**config.mk**
```make
export PLATFORM = asap7
export DESIGN_NAME = alu_issue_arbiter
export DESIGN_NICKNAME = d
export VERILOG_FILES = /design/src/rtl/alu_arb_pkg.sv /design/src/rtl/rr_pick.sv /design/src/rtl/alu_issue_arbiter.sv
export SDC_FILE = /design/constraint.sdc
export NUM_CORES = 1
export LEC_CHECK = 0
export ABC_AREA = 1
export BUFFER_PORTS_ARGS = -buffer_cell BUFx2_ASAP7_75t_R
export CAP_MARGIN = 5
export CORE_AREA = 2 2 14.5 12.2
export CORNER = TC
export CTS_BUF_LIST = BUFx8_ASAP7_75t_R
export DETAILED_ROUTE_END_ITERATION = 6
export DIE_AREA = 0 0 16.5 14.2
export PLACE_DENSITY = 0.79
export SYNTH_ARGS = -nofsm -noshare
export SYNTH_HDL_FRONTEND = slang
export SYNTH_HIERARCHICAL = 1
export SYNTH_MINIMUM_KEEP_SIZE = 0
export SYNTH_SLANG_ARGS = --single-unit
```
**constraint.sdc**
```tcl
# times in ps, capacitances in fF
create_clock -name clk -period 1430 [get_ports clk]
set_clock_uncertainty 10 [all_clocks]
set_input_delay 286 -clock clk [delete_from_list [all_inputs] [get_ports clk]]
set_output_delay 286 -clock clk [all_outputs]
set_load 1 [all_outputs]
```
**src/rtl/alu_arb_pkg.sv**
```systemverilog
// Shared constants for the ALU issue arbiter: opcodes, counter widths,
// and the tag-width helper.
package alu_arb_pkg;

   localparam logic [2:0] OP_ADD  = 3'd0;
   localparam logic [2:0] OP_SUB  = 3'd1;
   localparam logic [2:0] OP_AND  = 3'd2;
   localparam logic [2:0] OP_OR   = 3'd3;
   localparam logic [2:0] OP_XOR  = 3'd4;
   localparam logic [2:0] OP_SHL  = 3'd5;
   localparam logic [2:0] OP_SHR  = 3'd6;
   localparam logic [2:0] OP_PASS = 3'd7;

   localparam int CNT_W  = 3;
   localparam int STAT_W = 16;

   // Tag width; never below one bit so a 1-wide tag still exists.
   function automatic int clog2(input int n);
      int r;
      r = 0;
      while ((1 << r) < n) r++;
      if (r == 0) r = 1;
      return r;
   endfunction

endpackage

```
**src/rtl/rr_pick.sv**
```systemverilog
// Combinational round-robin selector: first set bit of req searching
// from ptr+1 upward, modulo NREQ.
module rr_pick
   import alu_arb_pkg::*;
#(
   parameter int NREQ = 4,
   localparam int TW = clog2(NREQ)
) (
   input  logic [NREQ-1:0] req,
   input  logic [TW-1:0]   ptr,
   output logic [NREQ-1:0] gnt,
   output logic [TW-1:0]   idx,
   output logic            any
);

   logic [TW-1:0] pos;

   always_comb begin
      gnt = '0;
      idx = '0;
      any = 1'b0;
      pos = '0;
      for (int k = 1; k <= NREQ; k++) begin
         pos = TW'((int'(ptr) + k) % NREQ);
         if (!any && req[pos]) begin
            any      = 1'b1;
            gnt[pos] = 1'b1;
            idx      = pos;
         end
      end
   end

endmodule

```
**src/rtl/alu_issue_arbiter.sv**
```systemverilog
// Round-robin issue of NREQ requesters onto one pipelined ALU, with
// result routing via a tag shadow pipe. ALU_ARB_STATS_EN adds counters.
module alu_issue_arbiter
   import alu_arb_pkg::*;
#(
   parameter int NREQ    = 4,
   parameter int ALU_LAT = 3,
   parameter int MAX_OUT = 2
) (
   input  logic              clk,
   input  logic              reset,
   input  logic [NREQ-1:0]   req_valid,
   output logic [NREQ-1:0]   req_ready,
   input  logic [3*NREQ-1:0] req_op,
   input  logic [8*NREQ-1:0] req_a,
   input  logic [8*NREQ-1:0] req_b,
   output logic              alu_valid,
   output logic [2:0]        alu_op,
   output logic [7:0]        alu_a,
   output logic [7:0]        alu_b,
   input  logic [7:0]        alu_result,
   output logic [NREQ-1:0]   rsp_valid,
`ifdef ALU_ARB_STATS_EN
   output logic [16*NREQ-1:0] stat_grants,
   output logic [15:0]        stat_idle,
`endif
   output logic [7:0]        rsp_data
);

   localparam int TW = clog2(NREQ);

   logic [NREQ-1:0] elig;
   logic [NREQ-1:0] gnt;
   logic [TW-1:0]   gnt_idx;
   logic            gnt_any;

   logic [2:0] op_arr [NREQ];
   logic [7:0] a_arr  [NREQ];
   logic [7:0] b_arr  [NREQ];

   logic [TW-1:0]    ptr_q, ptr_d;
   logic [CNT_W-1:0] out_cnt_q [NREQ];
   logic [CNT_W-1:0] out_cnt_d [NREQ];

   logic             alu_valid_q, alu_valid_d;
   logic [2:0]       alu_op_q, alu_op_d;
   logic [7:0]       alu_a_q, alu_a_d;
   logic [7:0]       alu_b_q, alu_b_d;
   logic [TW-1:0]    alu_tag_q, alu_tag_d;

   logic             sh_vld_q [ALU_LAT];
   logic             sh_vld_d [ALU_LAT];
   logic [TW-1:0]    sh_tag_q [ALU_LAT];
   logic [TW-1:0]    sh_tag_d [ALU_LAT];

   logic [NREQ-1:0]  rsp_valid_q, rsp_valid_d;
   logic [7:0]       rsp_data_q, rsp_data_d;

   // Reset masks eligibility so no handshake can occur while in reset.
   always_comb begin
      elig = '0;
      for (int i = 0; i < NREQ; i++) begin
         elig[i] = !reset && req_valid[i]
                   && (out_cnt_q[i] != CNT_W'(MAX_OUT));
         op_arr[i] = req_op[3*i +: 3];
         a_arr[i]  = req_a[8*i +: 8];
         b_arr[i]  = req_b[8*i +: 8];
      end
   end

   rr_pick #(
      .NREQ (NREQ)
   ) u_pick (
      .req (elig),
      .ptr (ptr_q),
      .gnt (gnt),
      .idx (gnt_idx),
      .any (gnt_any)
   );

   assign req_ready = gnt;

   always_comb begin
      ptr_d       = ptr_q;
      alu_valid_d = gnt_any;
      alu_op_d    = alu_op_q;
      alu_a_d     = alu_a_q;
      alu_b_d     = alu_b_q;
      alu_tag_d   = alu_tag_q;
      rsp_valid_d = '0;
      rsp_data_d  = rsp_data_q;
      if (gnt_any) begin
         ptr_d     = gnt_idx;
         alu_op_d  = op_arr[gnt_idx];
         alu_a_d   = a_arr[gnt_idx];
         alu_b_d   = b_arr[gnt_idx];
         alu_tag_d = gnt_idx;
      end
      sh_vld_d[0] = alu_valid_q;
      sh_tag_d[0] = alu_tag_q;
      for (int s = 1; s < ALU_LAT; s++) begin
         sh_vld_d[s] = sh_vld_q[s-1];
         sh_tag_d[s] = sh_tag_q[s-1];
      end
      if (sh_vld_q[ALU_LAT-1]) begin
         rsp_valid_d[sh_tag_q[ALU_LAT-1]] = 1'b1;
         rsp_data_d = alu_result;
      end
      // A slot is released once its response has been presented.
      for (int i = 0; i < NREQ; i++) begin
         out_cnt_d[i] = out_cnt_q[i] + CNT_W'(gnt[i])
                        - CNT_W'(rsp_valid_q[i]);
      end
   end

   always_ff @(posedge clk) begin
      if (reset) begin
         ptr_q       <= TW'(NREQ-1);
         alu_valid_q <= 1'b0;
         alu_op_q    <= '0;
         alu_a_q     <= '0;
         alu_b_q     <= '0;
         alu_tag_q   <= '0;
         rsp_valid_q <= '0;
         rsp_data_q  <= '0;
         for (int i = 0; i < NREQ; i++) out_cnt_q[i] <= '0;
         for (int s = 0; s < ALU_LAT; s++) begin
            sh_vld_q[s] <= 1'b0;
            sh_tag_q[s] <= '0;
         end
      end else begin
         ptr_q       <= ptr_d;
         alu_valid_q <= alu_valid_d;
         alu_op_q    <= alu_op_d;
         alu_a_q     <= alu_a_d;
         alu_b_q     <= alu_b_d;
         alu_tag_q   <= alu_tag_d;
         rsp_valid_q <= rsp_valid_d;
         rsp_data_q  <= rsp_data_d;
         for (int i = 0; i < NREQ; i++) out_cnt_q[i] <= out_cnt_d[i];
         for (int s = 0; s < ALU_LAT; s++) begin
            sh_vld_q[s] <= sh_vld_d[s];
            sh_tag_q[s] <= sh_tag_d[s];
         end
      end
   end

   assign alu_valid = alu_valid_q;
   assign alu_op    = alu_op_q;
   assign alu_a     = alu_a_q;
   assign alu_b     = alu_b_q;
   assign rsp_valid = rsp_valid_q;
   assign rsp_data  = rsp_data_q;

`ifdef ALU_ARB_STATS_EN
   logic [STAT_W-1:0] stat_grants_q [NREQ];
   logic [STAT_W-1:0] stat_grants_d [NREQ];
   logic [STAT_W-1:0] stat_idle_q, stat_idle_d;

   always_comb begin
      stat_idle_d = stat_idle_q;
      if (!alu_valid_q && stat_idle_q != '1)
         stat_idle_d = stat_idle_q + 1'b1;
      for (int i = 0; i < NREQ; i++) begin
         stat_grants_d[i] = stat_grants_q[i];
         if (gnt[i] && stat_grants_q[i] != '1)
            stat_grants_d[i] = stat_grants_q[i] + 1'b1;
         stat_grants[16*i +: 16] = stat_grants_q[i];
      end
   end

   always_ff @(posedge clk) begin
      if (reset) begin
         stat_idle_q <= '0;
         for (int i = 0; i < NREQ; i++) stat_grants_q[i] <= '0;
      end else begin
         stat_idle_q <= stat_idle_d;
         for (int i = 0; i < NREQ; i++) stat_grants_q[i] <= stat_grants_d[i];
      end
   end

   assign stat_idle = stat_idle_q;
`endif

endmodule

```
==> impl_metrics.py, run 1 <==
metrics = {
    "global_routing": {
        "grt-ovfl-total": 0,
        "track_usage_pct": 6.30,
        "grt_pass1_vias": 3948,
        "grt_pass1_wl_um": 1920,
        "grt_max_degree": 42,
    },
    "sta": {
        "slew_violations": 0,
        "setup-tns-final_ps": 0,
        "finalHoldViolCount": 0,
        "worst_slack_ps": 393,
        "relSlewSlack_pct": 41.0,
        "clock.fmax_mhz": 965,
        "period_needed_ps": 1037,
        "final-setup-viol-count": 0,
        "fin_crit_sh_pct": 72.5,
        "tightest_slew_ps": 189,
        "fin_hold_ws_ps": 36.5,
        "rsz0062_at_grt": "false",
    },
    "drt": {
        "via_per_inst": 6.30,
        "routed-via-count": 4086,
        "wl_m2_um": 444,
        "wire_per_inst_um": 1.84,
        "top_layer": "M5",
        "drc": 0,
        "drt-initial-drc-count": 63,
        "wl_m3_um": 460,
        "dr_wl_m4_um": 253,
        "ant_nets": 0,
        "totalWireLength_um": 1200,
        "first_pass_iters": 3,
    },
    "critical_path": {
        "cp.required_ps": 1134,
        "critical_path_buf_inv_count": 4,
        "startpoint_type": "input pin",
        "critical-path-top-delay-family": "buffers and inverters",
        "rr_worst_depth": 13,
        "crit_path_end_kind": "output port",
        "path_cells": "BUFx2 -> INVx1 -> AND3x1 -> NAND2x1 -> AOI21x1 -> NOR2x2 -> INVx3 -> NOR3x2 -> NAND3x1 -> NAND2x1 -> BUFx2",
        "worst_path_largest_cell_delay_ps": 108,
        "cp_data_arrival_time_ps": 741,
        "timing.rr.end": "alu_b[0]",
        "slowest_stage": "INVx1",
        "worstSetupPathType": "input pin to output port",
        "crit_fanout": 41,
        "timing.rr.start": "ptr_q[0]",
        "reg2reg_slack_ps": 838,
    },
    "final_layout": {
        "finalInstanceArea_sq_um": 66.2,
        "syn_to_final_growth_pct": 20.8,
        "nets": 662,
        "drive_gt1_share_pct": 46.6,
        "final_cells": 649,
        "fin_util_pct": 53.4,
        "final_cell_mix": "125 x BUFx2, 78 x OA21x2, 61 x INVx1",
        "final_common_cell": "BUFx2",
        "antenna_cells": 0,
        "fill_cells": 675,
    },
    "clock_network": {
        "numCtsBuffers": 9,
        "cts.sinks": 57,
        "cts_setup_buffers": 0,
        "cts_tree": "done",
        "clock_path_buffers": 2,
        "clock_latency_ps": 52,
        "htreeDepth": 3,
        "cts_resized": 0,
        "cts_hold_buf": 0,
        "root_buffer": "BUFx8",
        "clk_pin_slew_worst_paths_ps": 15,
    },
    "synth": {
        "syn-cell-area_sq_um": 54.8,
        "synth_cell_type_count": 31,
        "ys_ff_latch": 57,
        "ys.flop_type": "DFFHQNx1",
        "synth_fp_nets": 550,
        "synthArstFlopShare_pct": 0,
        "syn_inst": 458,
        "avgSynthCellArea_sq_um": 0.120,
        "synth_seq_area_share_pct": 30.3,
        "ys_warn_count": 35,
    },
    "power": {
        "p_total_mw": 0.363,
        "max-vdd-ir-drop_mv": 1.16,
        "leakage_nw": 57.3,
        "powerDensity_mw_per_mm2": 5480,
    },
    "floorplan": {
        "core-area_sq_um": 124,
        "fp-row-count": 37,
        "ioPinCount": 126,
        "fp.dieW_um": 16.5,
        "dieHeight_um": 14.2,
        "start_util_pct": 44.2,
        "die-area_sq_um": 234,
    },
    "placed_design": {
        "place_hpwl_um": 1010,
        "dp_cells": 633,
        "port_buffers": 125,
        "routabilityCongestion": 0.550,
        "place_ws_ps": 398,
        "placed_cell_area_sq_um": 63.8,
    },
    "min_path": {
        "min_path_type": "register to register",
        "hold_end": "sh_tag_q[0][5]",
        "hold_path.startpoint": "sh_tag_q[0][3]",
        "hold_depth": 1,
    },
    "job": {
        "max_cap_viol_count": 0,
    },
    "outcome": {
        "status": "finished clean",
    },
}
worst max-delay path by stage:
stage / start / cells after the start / to
3_3_place_gp: reset / 13 / req_ready[1]
3_5_place_dp: reset / 13 / req_ready[3]
6_report: reset / 11 / req_ready[3]
2_1_floorplan: reset / 12 / req_ready[1]
5_1_grt: reset / 13 / req_ready[3]
4_1_cts: reset / 13 / req_ready[3]
metal layers:
| metal | vias up | global-route usage, % |
|---|---|---|
| M7 | - | 0 |
| M6 | 0 | 0 |
| M5 | 0 | 1.41 |
| M4 | 49 | 7.12 |
| M3 | 276 | 10.1 |
| M2 | 2063 | 12.8 |
| M1 | 1698 | - |
cell families (layout without fill, tap and decap cells):
group,after synthesis,after routing,share of synthesized area [%]
buf+inv,95,212,10.3
simple gates,134,134,24.4
fa+ha+maj,2,2,0.744
xor+xnor,14,14,4.12
compound gates,156,156,30.1
flops,57,57,30.3
registers in the layout, indices dropped and copies added, names as in the netlist:
name,cells
ptr_q,2
sh_vld_q,3
out_cnt_q,12
alu_tag_q,2
alu_op,3
rsp_data,8
sh_tag_q,6
alu_a,8
alu_b,8
alu_valid,1
rsp_valid,4
synth_stat cells (2+ instances only):
cell / number / area, sq um
OA21x2: 78 / 7.96
INVx1: 61 / 2.67
DFFHQNx1: 57 / 16.6
NOR2x1: 53 / 4.64
NAND2x1: 36 / 3.15
AOI21x1: 30 / 3.50
AO21x1: 27 / 2.36
BUFx2: 14 / 1.02
AND3x1: 12 / 1.05
OAI21x1: 10 / 1.17
NAND3x1: 8 / 1.28
OA211x2: 8 / 0.933
XOR2x2: 8 / 1.28
NAND2x2: 7 / 1.02
OR3x1: 7 / 0.612
BUFx3: 6 / 0.525
INVx2: 5 / 0.292
XNOR2x2: 5 / 0.802
BUFx6f: 4 / 0.583
INVx3: 4 / 0.292
AND2x2: 3 / 0.262
NOR2x2: 3 / 0.437
AO31x2: 2 / 0.467
FAx1: 2 / 0.408
OR4x1: 2 / 0.204
final cells by class:
| type | count | area [sq um] | share of cell area [%] |
|---|---|---|---|
| Inverter | 70 | 3.25 | 4.91 |
| Clock buffer | 9 | 1.57 | 2.38 |
| Clock inverter | 7 | 0.860 | 1.30 |
| Timing Repair Buffer | 126 | 9.20 | 13.9 |
| Tap cell | 74 | 2.16 | 3.26 |
| Multi-Input combinational cell | 306 | 32.6 | 49.2 |
| Sequential cell | 57 | 16.6 | 25.1 |
worst register-to-register path, delay by kind of cell, from the launching register on:
family                 cells  stage delay, ps
AOI/OAI and AO/OA          3              79
buffers and inverters      4             254
DFF                        1              57
and+or+nand+nor            6             184
where the power goes:
part	total [mW]	switching [mW]	internal (mW)
clock	0.0450	0.0211	0.0239
combinational	0.237	0.127	0.110
sequential	0.0806	0.00854	0.0720
(Power assumes the default switching activity.)
==> inputs of run 2 (changes only) <==
- clock period: 1430 -> 1080 ps (I/O delays scaled with it)
==> run 2 against run 1 <==
Utilization increased by 0.12 points. Worst setup slack lost 210 ps. Routed wire length increased by 1.5%. Final area up 0.22%. Sequential power increased by 33%. Die area stayed put. Combinational power up 33%. Sequential share of layout area decreased by 0.055 points. Via count is 1.3% higher. Largest power group unchanged.
==> impl_metrics.py, run 2 (synthesis gave the netlist of run 1 again) <==
metrics = {
    "floorplan": {
        "start_util_pct": 44.2,
        "dieHeight_um": 14.2,
        "fp-row-count": 37,
        "ioPinCount": 126,
        "die-area_sq_um": 234,
        "core-area_sq_um": 124,
        "fp.dieW_um": 16.5,
    },
    "critical_path": {
        "crit_fanout": 41,
        "worstSetupPathType": "input pin to output port",
        "startpoint_type": "input pin",
        "cp.required_ps": 854,
        "crit_path_end_kind": "output port",
        "cp_data_arrival_time_ps": 672,
    },
    "power": {
        "leakage_nw": 57.5,
        "powerDensity_mw_per_mm2": 7300,
        "max-vdd-ir-drop_mv": 1.54,
    },
    "clock_network": {
        "cts_resized": 0,
        "cts_setup_buffers": 0,
        "cts_hold_buf": 0,
        "clock_path_buffers": 2,
        "cts.sinks": 57,
        "clk_pin_slew_worst_paths_ps": 15,
        "cts_tree": "done",
        "htreeDepth": 3,
        "root_buffer": "BUFx8",
        "clock_latency_ps": 53,
        "numCtsBuffers": 9,
    },
    "drt": {
        "totalWireLength_um": 1210,
        "wire_per_inst_um": 1.87,
        "via_per_inst": 6.38,
        "dr_wl_m4_um": 244,
        "wl_m3_um": 473,
        "first_pass_iters": 3,
        "wl_m2_um": 457,
        "drc": 0,
        "drt-initial-drc-count": 34,
        "routed-via-count": 4138,
        "ant_nets": 0,
    },
    "final_layout": {
        "final_cell_mix": "125 x BUFx2, 78 x OA21x2, 61 x INVx1",
        "nets": 662,
        "syn_to_final_growth_pct": 21.1,
        "largest_reg_flops": 12,
        "drive_gt1_share_pct": 46.6,
        "finalInstanceArea_sq_um": 66.4,
        "top_register": "out_cnt_q",
        "final_common_cell": "BUFx2",
        "antenna_cells": 0,
    },
    "global_routing": {
        "grt_max_degree": 42,
        "track_usage_pct": 6.32,
        "grt-ovfl-total": 0,
        "grt_pass1_wl_um": 1910,
        "grt_pass1_vias": 3866,
    },
    "sta": {
        "clock.fmax_mhz": 1110,
        "rsz0062_at_grt": "false",
        "final-setup-viol-count": 0,
        "relSlewSlack_pct": 39.9,
        "setup-tns-final_ps": 0,
        "finalHoldViolCount": 0,
        "tightest_slew_ps": 192,
        "slew_violations": 0,
        "fin_crit_sh_pct": 83.2,
        "period_needed_ps": 898,
    },
    "min_path": {
        "min_path_type": "register to register",
    },
    "placed_design": {
        "place_hpwl_um": 1010,
        "placed_cell_area_sq_um": 63.8,
        "routabilityCongestion": 0.565,
        "port_buffers": 125,
    },
    "job": {
        "max_cap_viol_count": 0,
    },
    "outcome": {
        "status": "finished clean",
    },
}
-- run 2: cell types whose count changed in the layout (fill, tap and decap cells not counted), sizes merged --
| cell | before | now |
|---|---|---|
| BUF | 135 | 137 |
| INV | 76 | 74 |
-- run 2: final cells by class --
type / count / area, sq um
Sequential cell: 57 / 16.6
Tap cell: 74 / 2.16
Multi-Input combinational cell: 306 / 32.6
Clock inverter: 5 / 0.656
Clock buffer: 11 / 1.92
Fill cell: 636 / 57.7
Inverter: 70 / 3.25
Timing Repair Buffer: 126 / 9.20
-- run 2: per-layer routing --
metal	up-vias	GRT usage (%)	part of all wire, %
M7	-	0	0
M6	0	0	0
M5	0	1.70	3.1
M4	51	6.58	20
M3	274	10.3	39
M2	2115	12.9	38
M1	1698	-	-
-- run 2: through the flow --
stage,hold WS [ps],setup WS (ps),utilization (%),power [mW],instances
after global placement,39.1,200,51.4,0.422,633
after detailed placement,39.4,190,51.4,0.426,633
after CTS,36.6,190,53.5,0.488,649
final,36.0,182,53.5,0.485,649
after floorplan,38.9,386,-,0.406,458
after global routing,36.7,161,53.5,0.506,649
-- run 2: critical path: stages --
cell,delay [ps]
BUFx2,70
INVx1,107
AND3x1,52
NAND2x1,17
AOI21x1,28
NOR2x2,30
INVx3,21
NOR3x2,31
NAND3x1,22
NAND2x1,27
BUFx2,30
-- run 2: path summary, 6_finish.rpt --
check                           depth (start not counted)        endpoint           start  slack (ps)
worst max-delay path                                   11    req_ready[3]           reset         182
worst max register to register                         13        alu_a[2]        ptr_q[0]         486
worst min register to register                          1  sh_tag_q[0][5]  sh_tag_q[0][3]          36
worst min-delay path                                    1  sh_tag_q[0][5]  sh_tag_q[0][3]          36
-- run 2: report_power, final --
| group | internal (mW) | switching, mW |
|---|---|---|
| Sequential | 0.0954 | 0.0113 |
| Combinational | 0.146 | 0.170 |
| Clock | 0.0367 | 0.0259 |
| Total | 0.278 | 0.207 |
==> inputs of run 3 (changes only) <==
- ABC_AREA: 1 -> 0
- CORE_AREA: 2 2 14.5 12.2 -> 2 2 13.6 11.5
- DIE_AREA: 0 0 16.5 14.2 -> 0 0 15.6 13.5
- PLACE_DENSITY: 0.79 -> 0.8
- clock period: 1080 -> 940 ps (I/O delays scaled with it)
==> run 3 against run 2 <==
Die area down 10%. Register-to-register slack worse by 17 ps. Via count down 12%. Routed wire length down 7.2%. Count of clock-buffer cells in the layout down 2. Sequential share of layout area up 3.4 points. First-iteration DRC count rose to 3.6 times the previous value. Clock power up 4.8%. Cell count down 12%. Critical endpoint is now req_ready[1].
==> impl_metrics.py, run 3 <==
metrics = {
    "outcome": {
        "status": "finished clean",
    },
    "sta": {
        "setup-tns-final_ps": 0,
        "slew_violations": 0,
        "rsz0062_at_grt": "false",
        "finalHoldViolCount": 0,
        "final-setup-viol-count": 0,
        "period_needed_ps": 739,
        "relSlewSlack_pct": 24.7,
        "tightest_slew_ps": 241,
        "fin_hold_ws_ps": 38.7,
        "fin_crit_sh_pct": 78.6,
        "worst_slack_ps": 201,
        "clock.fmax_mhz": 1350,
    },
    "synth": {
        "synth_commonest_cells": "59 x INVx1, 57 x DFFHQNx1, 30 x AND2x2",
        "synth_seq_area_share_pct": 35.0,
        "synthArstFlopShare_pct": 0,
        "synth_top_area_share_pct": 35.0,
        "ys.flop_type": "DFFHQNx1",
        "ys_warn_count": 35,
        "syn_inst": 385,
        "ys_ff_latch": 57,
        "synth_fp_nets": 477,
        "synth_cell_type_count": 29,
        "yosysMostFrequentCell": "INVx1",
        "synth.area.top_cells": "DFFHQNx1 35%, AO221x1 6.4%, AND2x2 5.5%, INVx1 5.4%, OAI21x1 5.4%",
        "avgSynthCellArea_sq_um": 0.123,
        "synth_top_area_cell": "DFFHQNx1",
        "syn-cell-area_sq_um": 47.5,
    },
    "clock_network": {
        "cts_tree": "done",
        "clock_latency_ps": 52,
        "cts_resized": 0,
        "root_buffer": "BUFx8",
        "cts.sinks": 57,
        "clk_pin_slew_worst_paths_ps": 14,
        "htreeDepth": 3,
        "numCtsBuffers": 9,
        "cts_hold_buf": 0,
        "clock_path_buffers": 2,
        "cts_setup_buffers": 0,
    },
    "placed_design": {
        "place_ws_ps": 178,
        "routabilityCongestion": 0.545,
        "port_buffers": 125,
        "dp_cells": 557,
        "place_hpwl_um": 903,
    },
    "final_layout": {
        "final_cells": 573,
        "antenna_cells": 0,
        "top_register": "out_cnt_q",
        "final_common_cell": "BUFx2",
        "drive_gt1_share_pct": 50.7,
        "fill_cells": 564,
        "largest_reg_flops": 12,
        "multi_input_area_sq_um": 24.9,
        "seq_area_sq_um": 16.6,
        "nets": 592,
        "syn_to_final_growth_pct": 23.0,
        "final_cell_mix": "125 x BUFx2, 59 x INVx1, 57 x DFFHQNx1",
    },
    "global_routing": {
        "grt_pass1_vias": 3672,
        "grt_pass1_wl_um": 1750,
        "grt-ovfl-total": 0,
        "track_usage_pct": 6.44,
        "grt_max_degree": 40,
    },
    "min_path": {
        "hold_end": "sh_tag_q[0][3]",
        "hold_path.startpoint": "sh_tag_q[0][1]",
        "hold_depth": 1,
        "min_path_type": "register to register",
    },
    "critical_path": {
        "slowest_stage": "OA211x2",
        "worst_path_largest_cell_delay_ps": 79,
        "path_cells": "BUFx2 -> INVx2 -> OA211x2 -> INVx1 -> OA211x2 -> OA31x2 -> BUFx2",
        "timing.rr.end": "alu_a[7]",
        "startpoint_type": "input pin",
        "cp.required_ps": 742,
        "worstSetupPathType": "input pin to output port",
        "crit_path_end_kind": "output port",
        "timing.rr.start": "out_cnt_q[2][0]",
        "crit_fanout": 38,
        "critical-path-top-delay-family": "buffers and inverters",
        "rr_worst_depth": 10,
        "reg2reg_slack_ps": 469,
        "critical_path_buf_inv_count": 4,
        "cp_data_arrival_time_ps": 541,
    },
    "drt": {
        "dr_wl_m4_um": 163,
        "wl_m3_um": 484,
        "first_pass_iters": 4,
        "routed-via-count": 3644,
        "drt-initial-drc-count": 122,
        "drc": 0,
        "via_per_inst": 6.36,
        "totalWireLength_um": 1130,
        "wire_per_inst_um": 1.97,
        "wl_m2_um": 366,
        "ant_nets": 0,
    },
    "floorplan": {
        "fp-row-count": 34,
        "fp.dieW_um": 15.6,
        "die-area_sq_um": 211,
        "start_util_pct": 45.0,
        "dieHeight_um": 13.5,
        "ioPinCount": 126,
        "core-area_sq_um": 106,
    },
    "job": {
        "max_cap_viol_count": 0,
    },
    "power": {
        "p_total_mw": 0.216,
        "max-vdd-ir-drop_mv": 1.07,
        "powerDensity_mw_per_mm2": 3690,
        "leakage_nw": 50.2,
    },
}
==> run 3: cell types whose count changed after synthesis, moves of 21 or more <==
cell     before  now
NOR2x1       53   13
NAND2x1      36   10
OR2x2         0   27
AO221x1       0   21
OA21x2       78    6
AND2x2        3   30
==> run 3: per-stage QoR <==
stage                     area [sq um]  util (%)
final                             58.5      55.4
after global routing              58.5      55.4
after CTS                         58.5      55.4
after detailed placement          56.3      53.3
after global placement            56.3      53.3
after floorplan                   47.5         -
==> run 3: how the worst max path moves through the flow <==
| stage | from | depth (start not counted) | end | slack (ps) |
|---|---|---|---|---|
| 2_1_floorplan | reset | 7 | req_ready[1] | 374 |
| 3_3_place_gp | reset | 10 | alu_a[4] | 183 |
| 3_5_place_dp | reset | 10 | alu_a[3] | 178 |
| 4_1_cts | reset | 7 | req_ready[1] | 207 |
| 5_1_grt | reset | 7 | req_ready[1] | 184 |
| 6_report | reset | 7 | req_ready[1] | 201 |
==> run 3: where the power goes <==
part	total, mW	switching (mW)	internal (mW)
registers	0.0866	0.00446	0.0821
logic	0.0638	0.0317	0.0321
clock network	0.0656	0.0301	0.0356
==> run 3: layer usage <==
metal  up-vias  track usage (%)  share of wire, %
M2        1822             11.5                33
M1        1493                -                 -
M3         235             11.9                43
M6           0                0                 0
M5           0             3.77               9.9
M4          94             4.87                14
M7           -                0                 0
==> run 3: kinds of logic (layout without fill, tap and decap cells) <==
family	after synthesis	in the layout	synth area share (%)
AO/OA/AOI/OAI	116	116	28.7
AND/OR/NAND/NOR	99	99	18.8
buffers and inverters	99	219	12.6
flip-flops	57	57	35.0
XOR/XNOR	12	12	4.05
adder cells (fa/ha/maj)	2	2	0.859
==> run 3: layout make-up <==
class                           instances  share of cell area (%)
Clock buffer                            9                    2.69
Clock inverter                          7                   0.948
Inverter                               77                    6.21
Multi-Input combinational cell        229                    42.6
Sequential cell                        57                    28.4
Tap cell                               68                    3.39
Timing Repair Buffer                  126                    15.7
==> run 3: worst register-to-register path, stage by stage, from the launching register on <==
cell	delay (ps)
DFFHQNx1	64
NAND2x1	17
OA211x2	36
INVx1	19
OA211x2	41
AO21x1	23
BUFx3	40
INVx2	118
AOI21x1	46
AO221x1	40
INVx2	9
